`src/rtl/float_div_iter.sv`:
```
// Iterative IEEE-754 single-precision divider: radix-2 restoring, one quotient
// bit per clock, one operation in flight, valid/ready stream handshake.
module float_div_iter #(
    parameter string EN_ROUND = "true"
) (
    input  logic        clk,
    input  logic        rst,
    input  logic        valid_i,
    output logic        ready_o,
    input  logic [31:0] op_A,
    input  logic [31:0] op_B,
    input  logic        s_axi_last,
    output logic        valid_o,
    input  logic        ready_i,
    output logic [31:0] op_result,
    output logic [1:0]  flow,
    output logic        div_zero,
    output logic        m_axi_last
);

    localparam bit RoundEn = (EN_ROUND == "true");

    typedef enum logic [1:0] {IDLE, CALC, PACK, DONE} state_t;
    typedef enum logic [2:0] {SP_NONE, SP_NAN, SP_INF, SP_ZERO, SP_DIVZ} class_t;

    state_t             state_q, state_d;
    class_t             cls_q, cls_d;
    logic [4:0]         cnt_q, cnt_d;
    logic [25:0]        rem_q, rem_d;
    logic [24:0]        quo_q, quo_d;
    logic [23:0]        mantb_q, mantb_d;
    logic signed [9:0]  exp_q, exp_d;
    logic               sign_q, sign_d;
    logic               last_q, last_d;
    logic [31:0]        result_q, result_d;
    logic [1:0]         flow_q, flow_d;
    logic               divz_q, divz_d;
    logic               mlast_q, mlast_d;
    logic               valid_q, valid_d;

    logic [7:0]         ea, eb;
    logic [23:0]        ma, mb;
    logic               nan_a, nan_b, inf_a, inf_b, zero_a, zero_b;
    class_t             cls_in;
    logic [25:0]        rem_sub;
    logic [23:0]        frac_sum;
    logic signed [9:0]  exp_r;

    assign ea     = op_A[30:23];
    assign eb     = op_B[30:23];
    assign ma     = {1'b1, op_A[22:0]};
    assign mb     = {1'b1, op_B[22:0]};
    assign nan_a  = (ea == 8'hFF) && (op_A[22:0] != '0);
    assign nan_b  = (eb == 8'hFF) && (op_B[22:0] != '0);
    assign inf_a  = (ea == 8'hFF) && (op_A[22:0] == '0);
    assign inf_b  = (eb == 8'hFF) && (op_B[22:0] == '0);
    assign zero_a = (ea == 8'h00);
    assign zero_b = (eb == 8'h00);

    always_comb begin
        cls_in = SP_NONE;
        if (nan_a || nan_b || (zero_a && zero_b) || (inf_a && inf_b)) cls_in = SP_NAN;
        else if (inf_a)  cls_in = SP_INF;
        else if (inf_b)  cls_in = SP_ZERO;
        else if (zero_b) cls_in = SP_DIVZ;
        else if (zero_a) cls_in = SP_ZERO;
    end

    assign rem_sub  = rem_q - {2'b00, mantb_q};
    assign frac_sum = {1'b0, quo_q[23:1]} + {23'd0, RoundEn & quo_q[0]};
    // A rounding carry out of the 23-bit fraction leaves frac_sum[22:0] at zero.
    assign exp_r    = exp_q + $signed({9'd0, frac_sum[23]});

    always_comb begin
        state_d  = state_q;
        cls_d    = cls_q;
        cnt_d    = cnt_q;
        rem_d    = rem_q;
        quo_d    = quo_q;
        mantb_d  = mantb_q;
        exp_d    = exp_q;
        sign_d   = sign_q;
        last_d   = last_q;
        result_d = result_q;
        flow_d   = flow_q;
        divz_d   = divz_q;
        mlast_d  = mlast_q;
        valid_d  = valid_q;
        case (state_q)
            IDLE: begin
                if (valid_i) begin
                    sign_d  = op_A[31] ^ op_B[31];
                    cls_d   = cls_in;
                    mantb_d = mb;
                    last_d  = s_axi_last;
                    quo_d   = '0;
                    cnt_d   = '0;
                    if (ma < mb) begin
                        rem_d = {1'b0, ma, 1'b0};
                        exp_d = $signed({2'b00, ea}) - $signed({2'b00, eb}) + 10'sd126;
                    end else begin
                        rem_d = {2'b00, ma};
                        exp_d = $signed({2'b00, ea}) - $signed({2'b00, eb}) + 10'sd127;
                    end
                    state_d = CALC;
                end
            end
            CALC: begin
                if (rem_q >= {2'b00, mantb_q}) begin
                    rem_d = {rem_sub[24:0], 1'b0};
                    quo_d = {quo_q[23:0], 1'b1};
                end else begin
                    rem_d = {rem_q[24:0], 1'b0};
                    quo_d = {quo_q[23:0], 1'b0};
                end
                cnt_d = cnt_q + 5'd1;
                if (cnt_q == 5'd24) state_d = PACK;
            end
            PACK: begin
                flow_d  = 2'b00;
                divz_d  = 1'b0;
                mlast_d = last_q;
                valid_d = 1'b1;
                state_d = DONE;
                case (cls_q)
                    SP_NAN:  result_d = 32'h7FC0_0000;
                    SP_INF:  result_d = {sign_q, 8'hFF, 23'd0};
                    SP_ZERO: result_d = {sign_q, 31'd0};
                    SP_DIVZ: begin
                        result_d = {sign_q, 8'hFF, 23'd0};
                        divz_d   = 1'b1;
                    end
                    default: begin
                        if (exp_r >= 10'sd255) begin
                            result_d = {sign_q, 8'hFF, 23'd0};
                            flow_d   = 2'b10;
                        end else if (exp_r <= 10'sd0) begin
                            result_d = {sign_q, 31'd0};
                            flow_d   = 2'b01;
                        end else begin
                            result_d = {sign_q, exp_r[7:0], frac_sum[22:0]};
                        end
                    end
                endcase
            end
            DONE: begin
                if (ready_i) begin
                    valid_d = 1'b0;
                    state_d = IDLE;
                end
            end
            default: state_d = IDLE;
        endcase
    end

    always_ff @(posedge clk or posedge rst) begin
        if (rst) begin
            state_q  <= IDLE;
            cls_q    <= SP_NONE;
            cnt_q    <= '0;
            rem_q    <= '0;
            quo_q    <= '0;
            mantb_q  <= '0;
            exp_q    <= '0;
            sign_q   <= 1'b0;
            last_q   <= 1'b0;
            result_q <= '0;
            flow_q   <= '0;
            divz_q   <= 1'b0;
            mlast_q  <= 1'b0;
            valid_q  <= 1'b0;
        end else begin
            state_q  <= state_d;
            cls_q    <= cls_d;
            cnt_q    <= cnt_d;
            rem_q    <= rem_d;
            quo_q    <= quo_d;
            mantb_q  <= mantb_d;
            exp_q    <= exp_d;
            sign_q   <= sign_d;
            last_q   <= last_d;
            result_q <= result_d;
            flow_q   <= flow_d;
            divz_q   <= divz_d;
            mlast_q  <= mlast_d;
            valid_q  <= valid_d;
        end
    end

    assign ready_o    = (state_q == IDLE);
    assign valid_o    = valid_q;
    assign op_result  = result_q;
    assign flow       = flow_q;
    assign div_zero   = divz_q;
    assign m_axi_last = mlast_q;

endmodule

```
`config.mk`:
```
export PLATFORM = ihp-sg13g2
export DESIGN_NAME = float_div_iter
export DESIGN_NICKNAME = d
export VERILOG_FILES = /design/src/rtl/float_div_iter.sv
export SDC_FILE = /design/constraint.sdc
export NUM_CORES = 1
export LEC_CHECK = 0
export BUFFER_PORTS_ARGS = -buffer_cell sg13g2_buf_4
export CAP_MARGIN = 0
export CORE_MARGIN = 22
export CORE_UTILIZATION = 55
export DETAILED_ROUTE_END_ITERATION = 10
export PLACE_DENSITY = 0.76
export RECOVER_POWER = 100
export SYNTH_ARGS = -nofsm -noshare
export SYNTH_HDL_FRONTEND = slang
export SYNTH_SLANG_ARGS = --single-unit
```
`constraint.sdc`:
```
create_clock -name clk -period 6.6 [get_ports clk]
set_input_delay 1.98 -clock clk [delete_from_list [all_inputs] [get_ports clk]]
set_output_delay 1.98 -clock clk [all_outputs]
set_load 0.005 [all_outputs]
```
==> run metrics, run 1 <==
status finished with violations; failing checks max-fanout violations; max_cap viols 0; share of layout cells above drive strength 1 9.10%; maximum buffer depth of the clock tree 3; DR vias 8378; crit end category register; Pwr Density 220 nW/um2; Mapped Area 16700 um2; CP Max Fanout 8; HP Class reg -> reg; flop2flop setup slack 3.54 ns; LEAKAGE 763 nW; post-synth cell types 36; syn nets 1233; CTS tree done; Clock Pin Slew Worst Setup and Hold Paths 0.03 ns; DP HPWL 25600 um; nets@finish 1362; Final Hold Vio Count 0; hold_buf cts 0; Max Clock Freq 0.270 GHz; RSZ-0062 raised after global routing false; GR Util All Layers 9.40%; H-Tree Depth 5; pins over their fanout limit 1; Worst setup SP type input pin; Area Overhead vs Synth 15.7%; setup bufs post-CTS 0; grt ovf 0; Worst Hold Depth 2; vias per cell 6.46; Final Power 4.24 mW; WL per Instance 25.8 um; Worst path slowest cell a221oi_1; number of routed nets with antenna violations 0; final hold slack 0.274 ns; area of placed instances 17800 um2; starting density of the core 56.4%; commonest cells after routing, fill and taps aside 133 x dfrbpq_1, 118 x nand2_1, 113 x o21ai_1, 90 x inv_1, 72 x buf_1; Worst EP required 6.86 ns; num rows 45; FILL cells 1496; register area share after synthesis 39.1%; flops & latches, synth 133; largest net degree at the start of global routing 17; CP peak stage delay 0.39 ns; Initial DRC Count 499; Synth top area share 39.1%; Residual DRC 0; Die Area 47600 um2; HP Start op_result[2]; final setup fails 0; Core Footprint 29600 um2; depth of the worst register-to-register path 12; top post-synthesis cells by area dfrbpq_1 39%, o21ai_1 6.1%, xnor2_1 5.5%; period utilization 56.1%; Tapcells 0; Slew Viols, Final 0; Clock Skews 0.0150 ns; worst skew pair latency 0.37 ns; Routed WL 33400 um; root buffer cell buf_8; worst reg2reg path endpoint op_result[8]; design area 19300 um2; antenna violations before repair 0; CTS resizes 0; most common cell after layout, fill and taps aside dfrbpq_1; crit path cell chain buf_1 -> nor2b_1 -> a21oi_1 -> o21ai_1 -> a221oi_1 -> or2_1 -> a221oi_1 -> buf_1 -> buf_1 -> mux2_1 -> nand2_1 -> o21ai_1 -> mux2_1; vias in the first global route 8341; post-synthesis cell count 1164; I/O Buffers 106; worst r2r src quo_q[0]; die height 218 um; cell mode on critical path buf_1; final core utilization 65.3%; top-level port count 107; VDD IR-drop max 0.00653 V; Avg Inst Size Synth 14.3 um2; CTS Sinks 133; ant diodes 0; GPL Wtd Cong 0.521; Worst Hold End op_result[2]; crit path kind in -> reg; Yosys Warn Count 1; first-pass GRT wire length 53200 um; minimum clock period 3.70 ns; CTS buffer count 49; Slew HR 81.5%; drt first pass iters 5; Slew @ Worst Pin 0.465 ns; Synth area leader dfrbpq_1; Die X-Extent 218 um; CP Data Arrival Time 3.96 ns; Setup TNS 0 ns
-- stage by stage --
step	worst slack, ns	std cells
6_report	2.90	1296
5_1_grt	2.78	1296
4_1_cts	2.99	1296
3_5_place_dp	2.57	1242
3_3_place_gp	2.67	1242
2_1_floorplan	2.14	1164
-- logic make-up after synthesis --
group / share of synthesized area (%)
buffers and inverters: 8.31
and+or+nand+nor: 24.6
DFF: 39.1
xor gates and xnor gates: 8.53
AOI/OAI and AO/OA: 15.5
muxes: 3.92
-- worst max path at each step --
| stage | start | to | slack (ns) | cells past startpoint |
|---|---|---|---|---|
| 2_1_floorplan | rst | cls_q[0] | 2.14 | 1 |
| 3_3_place_gp | op_B[20] | rem_q[2] | 2.67 | 13 |
| 3_5_place_dp | op_B[17] | rem_q[2] | 2.57 | 13 |
| 4_1_cts | op_B[17] | rem_q[2] | 2.99 | 13 |
| 5_1_grt | op_B[17] | rem_q[2] | 2.78 | 13 |
| 6_report | op_B[17] | rem_q[2] | 2.90 | 13 |
-- per-layer routing --
layer / routed length (um) / up-vias / track usage (%)
Metal5: 0 / - / 0
Metal2: 17800 / 3794 / 24.4
Metal3: 14000 / 254 / 14.1
Metal4: 1550 / 0 / 0.204
Metal1: - / 4330 / -
-- layout make-up --
class	instances	area, um2	share of cell area, %
inverter	85	463	2.40
clock inverter	5	27.2	0.141
sequential	133	6520	33.8
clock buffer	49	1500	7.79
timing repair buffer	176	2030	10.5
multi-input combinational	848	8760	45.4
-- critical path: cells and delay by family --
family | cells | cell delay, ns
simple gates | 3 | 0.31
buf+inv | 3 | 0.60
mux | 2 | 0.31
compound gates | 5 | 0.74
-- cells in the mapped netlist, drive strengths merged --
library cell  number
or3                6
nand2            118
nor2              58
and3              11
o21ai            113
a22oi             69
nor4              31
nor2b             39
nand4             22
or2               16
nand2b            50
nand3b             7
a21o              20
inv               85
dfrbpq           133
or4                5
xor2              35
nor3              29
buf               95
dlygate4sd2        3
a221oi            10
nand3             39
and2              22
a21oi             45
xnor2             63
and4               4
mux2              36
-- report_power, final --
group	switching, mW	internal [mW]	total, mW
clock network	0.302	0.720	1.02
registers	0.236	1.55	1.78
logic	0.748	0.684	1.43
total	1.29	2.95	4.24
-- sequential cells by signal, summed over array words and instances, names as in the netlist --
signal and flops:
state_q 2, cnt_q 5, last_q 1, valid_o 1, exp_q 10, flow 2, mantb_q 24, rem_q 26
quo_q 24, m_axi_last 1, div_zero 1, cls_q 3, op_result 32, sign_q 1
Power figures use the tool's default switching activity.
==> inputs of run 2 (changes only) <==
--- a/config.mk
+++ b/config.mk
@@ -5,12 +5,13 @@
 export SDC_FILE = /design/constraint.sdc
 export NUM_CORES = 1
 export LEC_CHECK = 0
+export ABC_AREA = 1
 export BUFFER_PORTS_ARGS = -buffer_cell sg13g2_buf_4
 export CAP_MARGIN = 0
 export CORE_MARGIN = 22
-export CORE_UTILIZATION = 55
+export CORE_UTILIZATION = 54
 export DETAILED_ROUTE_END_ITERATION = 10
-export PLACE_DENSITY = 0.76
+export PLACE_DENSITY = 0.79
 export RECOVER_POWER = 100
 export SYNTH_ARGS = -nofsm -noshare
 export SYNTH_HDL_FRONTEND = slang
==> constraint.sdc (replaced) <==
create_clock -name clk -period 3 [get_ports clk]
set_input_delay 0.9 -clock clk [delete_from_list [all_inputs] [get_ports clk]]
set_output_delay 0.9 -clock clk [all_outputs]
set_load 0.005 [all_outputs]
==> run 2 against run 1 <==
  * The flow finishes with violations (max-fanout violations, negative setup slack)
  * Synthesized cell count rose by 3.0%
  * Sequential share of layout area rose by 0.41 points
  * Worst setup slack got worse by 2.9 ns
  * Critical path depth rose by 14
  * Power rose by 120%
  * Clock power rose by 120%
  * Flip-flop and latch count did not move
  * Design area fell by 1.1%
  * Count of clock-buffer cells in the layout did not move
  * Critical path type is now reg -> reg
  * Highest routed layer is now Metal5
==> run metrics, run 2 <==
DR vias 8667; commonest cells after routing, fill and taps aside 239 x nand2_1, 188 x inv_1, 130 x dfrbpq_1, 129 x o21ai_1, 119 x buf_1; NetSw 2.95 mW; Worst setup startpoint quo_q[1]; vias in the first global route 8455; RSZ-0062 raised after global routing true; share of layout cells above drive strength 1 11.0%; area of the multi-input gates 7430 um2; flops & latches, synth 133; CP Data Arrival Time 3.25 ns; pins over their fanout limit 1; flop2flop setup slack -0.02 ns; critical path depth in cells 27; Register Area 6520 um2; Area Overhead vs Synth 23.8%; minimum clock period 3.02 ns; Pint 6.35 mW; WL per Instance 23.1 um; CTS Sinks 133; FILL cells 1371; Clock Pin Slew Worst Setup and Hold Paths 0.02 ns; Avg Inst Size Synth 12.9 um2; max_cap viols 0; Reg power frac 40.1%; num rows 44; Core Footprint 28000 um2; Die Area 45300 um2; root buffer cell buf_8; Worst EP required 3.23 ns; post-synth cell types 33; Routed WL 33300 um; Top FF cell, synth dfrbpq_1; GR Util All Layers 9.70%; final setup fails 2; hold_buf cts 0; Yosys Warn Count 1; Metal4 wire length 1520 um; Setup WS post-layout -0.0216 ns; CP peak stage delay 0.20 ns; Layout Cells excl Fill 1440; commonest cells in the netlist 243 x nand2_1, 184 x inv_1, 133 x dfrbpq_1; worst reg2reg path endpoint op_result[18]; Logic pwr share 35.8%; largest net degree at the start of global routing 17; failing checks max-fanout violations, negative setup slack; H-Tree Depth 5; Worst setup SP type register; Top delay family on crit path simple AND/OR/NAND/NOR gates; dpl cells 1351; Worst Setup EP op_result[18]; die height 213 um; clock network power share 24.1%; switching share of power 31.8%; HP Class reg -> reg; Pwr Density 487 nW/um2; vias per cell 6.02; nets@finish 1506; first-pass GRT wire length 52500 um; period utilization 101%; starting density of the core 55.0%; Metal3 wire length 13200 um; number of routed nets with antenna violations 0; Clock Skews 0.0161 ns; CP Max Fanout 8; CTS buffer count 49; status finished with violations; Residual DRC 0; antenna violations before repair 0; worst skew pair latency 0.37 ns; syn nets 1268; Die X-Extent 213 um; drt first pass iters 5; Slew Viols, Final 0; most common cell after layout, fill and taps aside nand2_1; Synth top area share 42.3%; register area share after synthesis 42.3%; DP HPWL 25500 um; CTS tree done; GPL Wtd Cong 0.522; Synth area leader dfrbpq_1; top-level port count 107; Initial DRC Count 493; CP Buf/Inv Count 3; grt ovf 0; leading cell type by number of instances after synthesis nand2_1; Tapcells 0; Mapped Area 15400 um2; max reg flops 32; I/O Buffers 106; post-synthesis cell count 1199; LEAKAGE 685 nW; Final Hold Vio Count 0; Final Power 9.30 mW; crit path kind reg -> reg; maximum buffer depth of the clock tree 3; Metal2 wire length 18500 um; ant diodes 0; VDD IR-drop max 0.0129 V; worst r2r src quo_q[1]; depth of the worst register-to-register path 27; Max Clock Freq 0.331 GHz; cell mode on critical path nor2_2; crit end category register; top post-synthesis cells by area dfrbpq_1 42%, nand2_1 11%, o21ai_1 7.6%; Worst path slowest cell dfrbpq_2; Slew HR 84.3%; Slew @ Worst Pin 0.395 ns
==> run 2: layer usage <==
layer / part of all wire, % / GRT usage (%) / vias to the layer above
Metal1: - / - / 4478
Metal4: 4.6 / 0.256 / 5
Metal5: 0.12 / 0 / -
Metal2: 56 / 25.9 / 3915
Metal3: 40 / 14.0 / 269
==> run 2: worst min-delay path, cell delays in order (launching register included) <==
cell and delay (ns):
dfrbpq_1 0.17, nand2_1 0.04, o21ai_1 0.04
==> run 2: repair_timing <==
item / in CTS / in global routing
endpoints found under the setup margin: 0 / 54
setup buffers: 0 / 36
gates resized for setup: 0 / 20
==> run 2: logic make-up (layout without fill, tap and decap cells) <==
family                    count (synthesis)  after routing  synth area share [%]
buffers and inverters                   234            475                  9.68
and+or+nand+nor                         499            499                  26.0
muxes                                     4              4                 0.471
AOI/OAI and AO/OA                       282            282                  17.1
xor gates and xnor gates                 47             47                  4.43
DFF                                     133            133                  42.3
==> run 2: how the worst min path moves through the flow <==
stage	from	to	slack [ns]	depth (start not counted)
global route	quo_q[2]	quo_q[3]	0.28	2
finish	op_result[4]	op_result[4]	0.28	2
detailed placement	quo_q[13]	quo_q[14]	0.28	2
global placement	quo_q[13]	quo_q[14]	0.27	2
CTS	quo_q[13]	quo_q[14]	0.28	2
floorplan	cnt_q[4]	cnt_q[4]	0.26	1
==> run 2: area by class of cell <==
type | count | share of cell area (%)
multi-input cells | 832 | 38.9
flip-flops and latches | 133 | 34.2
repair buffers | 230 | 13.3
clock buffers | 49 | 7.88
inverters | 191 | 5.56
clock inverters | 5 | 0.143
==> run 2: metrics by stage <==
stage	area [um2]	util, %	setup TNS, ns	hold WS, ns	worst slack (ns)
final	19100	68.1	-0.0257	0.281	-0.0216
after floorplan	15400	-	0	0.265	0.555
after global routing	19100	68.1	-6.35	0.283	-0.251
after global placement	17200	61.4	0	0.273	0.268
after detailed placement	17200	61.5	0	0.281	0.127
after CTS	18800	66.9	0	0.285	0.0637
==> run 2: power by group through the flow <==
stage / sequential (mW) / clock [mW] / combinational [mW]
final: 3.73 / 2.24 / 3.33
after global routing: 3.78 / 2.33 / 3.73
after CTS: 3.73 / 2.24 / 3.20
after detailed placement: 3.74 / 0 / 3.15
after global placement: 3.73 / 0 / 3.07
after floorplan: 3.65 / 0 / 2.26
==> inputs of run 3 (changes only) <==
--- a/config.mk
+++ b/config.mk
@@ -8,10 +8,10 @@
 export ABC_AREA = 1
 export BUFFER_PORTS_ARGS = -buffer_cell sg13g2_buf_4
 export CAP_MARGIN = 0
-export CORE_MARGIN = 22
 export CORE_UTILIZATION = 54
 export DETAILED_ROUTE_END_ITERATION = 10
-export PLACE_DENSITY = 0.79
+export GPL_ROUTABILITY_DRIVEN = 0
+export PLACE_DENSITY_LB_ADDON = 0.1
 export RECOVER_POWER = 100
 export SYNTH_ARGS = -nofsm -noshare
 export SYNTH_HDL_FRONTEND = slang
==> run 3 against run 2 <==
  * The run ends with max-fanout violations unresolved
  * Critical path depth up 1
  * Combinational power down 5%
  * Sequential power about the same
  * Design area down 0.62%
  * Maximum frequency rose by 4.0%
  * Worst setup slack improved by 0.12 ns
  * Wire length down 3.9%
  * Flip-flop and latch count is the same
  * Clock power about the same
  * Highest routed layer unchanged
==> run metrics, run 3 (synthesis results as in run 2) <==
max_cap viols 0; largest net degree at the start of global routing 17; vias in the first global route 8288; Worst EP required 3.23 ns; nets@finish 1497; status finished with violations; die height 204 um; Setup WS post-layout 0.0938 ns; Clock Pin Slew Worst Setup and Hold Paths 0.02 ns; grt ovf 0; HP Class reg -> reg; GR Util All Layers 10.3%; antenna violations before repair 0; DP HPWL 24900 um; Initial DRC Count 367; failing checks max-fanout violations; crit end category register; top-level port count 107; worst skew pair latency 0.37 ns; Slew HR 88.6%; VDD IR-drop max 0.00673 V; H-Tree Depth 5; final setup fails 0; worst slack, placed 0.0214 ns; Die Area 41600 um2; LEAKAGE 669 nW; Final Hold Vio Count 0; most common cell after layout, fill and taps aside nand2_1; root buffer cell buf_8; CP Max Fanout 4; area of placed instances 17200 um2; drt first pass iters 4; num rows 44; FILL cells 1484; CTS buffer count 49; Tapcells 0; Slew @ Worst Pin 0.286 ns; final hold slack 0.278 ns; Worst path slowest cell nand4_1; DR vias 8406; RSZ-0062 raised after global routing true; minimum clock period 2.91 ns; first-pass GRT wire length 50800 um; Area Overhead vs Synth 23.1%; maximum buffer depth of the clock tree 3; CTS Sinks 133; Final Power 9.12 mW; vias per cell 5.87; max reg flops 32; Max Clock Freq 0.344 GHz; Worst setup SP type register; area of the multi-input gates 7420 um2; commonest cells after routing, fill and taps aside 242 x nand2_1, 190 x inv_1, 130 x dfrbpq_1, 129 x o21ai_1, 114 x a21oi_1; WL per Instance 22.4 um; CP Data Arrival Time 3.14 ns; I/O Buffers 106; Slew Viols, Final 0; period utilization 96.9%; share of layout cells above drive strength 1 11.0%; Routed WL 32000 um; CP peak stage delay 0.21 ns; hold_buf cts 0; number of routed nets with antenna violations 0; pins over their fanout limit 1; Setup TNS 0 ns; Residual DRC 0; CTS tree done; starting density of the core 55.0%; design area 19000 um2; Register Area 6520 um2; Pwr Density 481 nW/um2; crit path kind reg -> reg; ant diodes 0; Die X-Extent 204 um; Clock Skews 0.0184 ns; Core Footprint 28000 um2
## run 3: changes by cell type in the layout (fill, tap and decap cells not counted), sizes merged
cell / before / now
dlygate4sd2: 40 / 42
buf: 239 / 228
## run 3: layout make-up
cell class | count | area share, %
inverter | 191 | 5.58
clock inverter | 5 | 0.144
sequential | 133 | 34.4
clock buffer | 49 | 7.93
multi-input combinational | 832 | 39.1
timing repair buffer | 221 | 12.8
## run 3: final timing paths
path | start | depth (start not counted) | slack (ns) | endpoint
min reg2reg | op_result[8] | 2 | 0.28 | op_result[8]
max reg2reg | quo_q[1] | 28 | 0.09 | op_result[22]
max in group asynchronous | rst | 5 | 1.17 | rem_q[19]
max | quo_q[1] | 28 | 0.09 | op_result[22]
min | op_result[8] | 2 | 0.28 | op_result[8]
min in group asynchronous | rst | 2 | 1.06 | quo_q[16]
## run 3: routing by layer
layer	up-vias	GRT usage, %	wire length, um
Metal5	-	0	16
Metal4	2	0.0428	919
Metal3	168	16.0	13600
Metal2	3771	26.1	17400
Metal1	4465	-	-
## run 3: report_power, final
| part | internal (mW) | switching (mW) |
|---|---|---|
| Combinational | 1.27 | 1.91 |
| Sequential | 3.43 | 0.289 |
| Clock | 1.58 | 0.643 |
| Total | 6.28 | 2.84 |
## run 3: through the flow
stage,util [%],cells
finish,67.7,1431
global route,67.7,1431
CTS,66.7,1401
detailed placement,61.2,1347
global placement,61.2,1347
floorplan,-,1199
## run 3: worst max-delay path, delay by kind of cell, from the launching register on
kind / cells / cell delay [ns]
compound gates: 2 / 0.23
buf+inv: 3 / 0.20
flops: 1 / 0.19
simple gates: 23 / 2.15
## run 3: repair_timing
action | in CTS | in global routing
endpoints found under the setup margin | 0 | 38
setup buffers | 0 | 30
resized for setup | 0 | 18
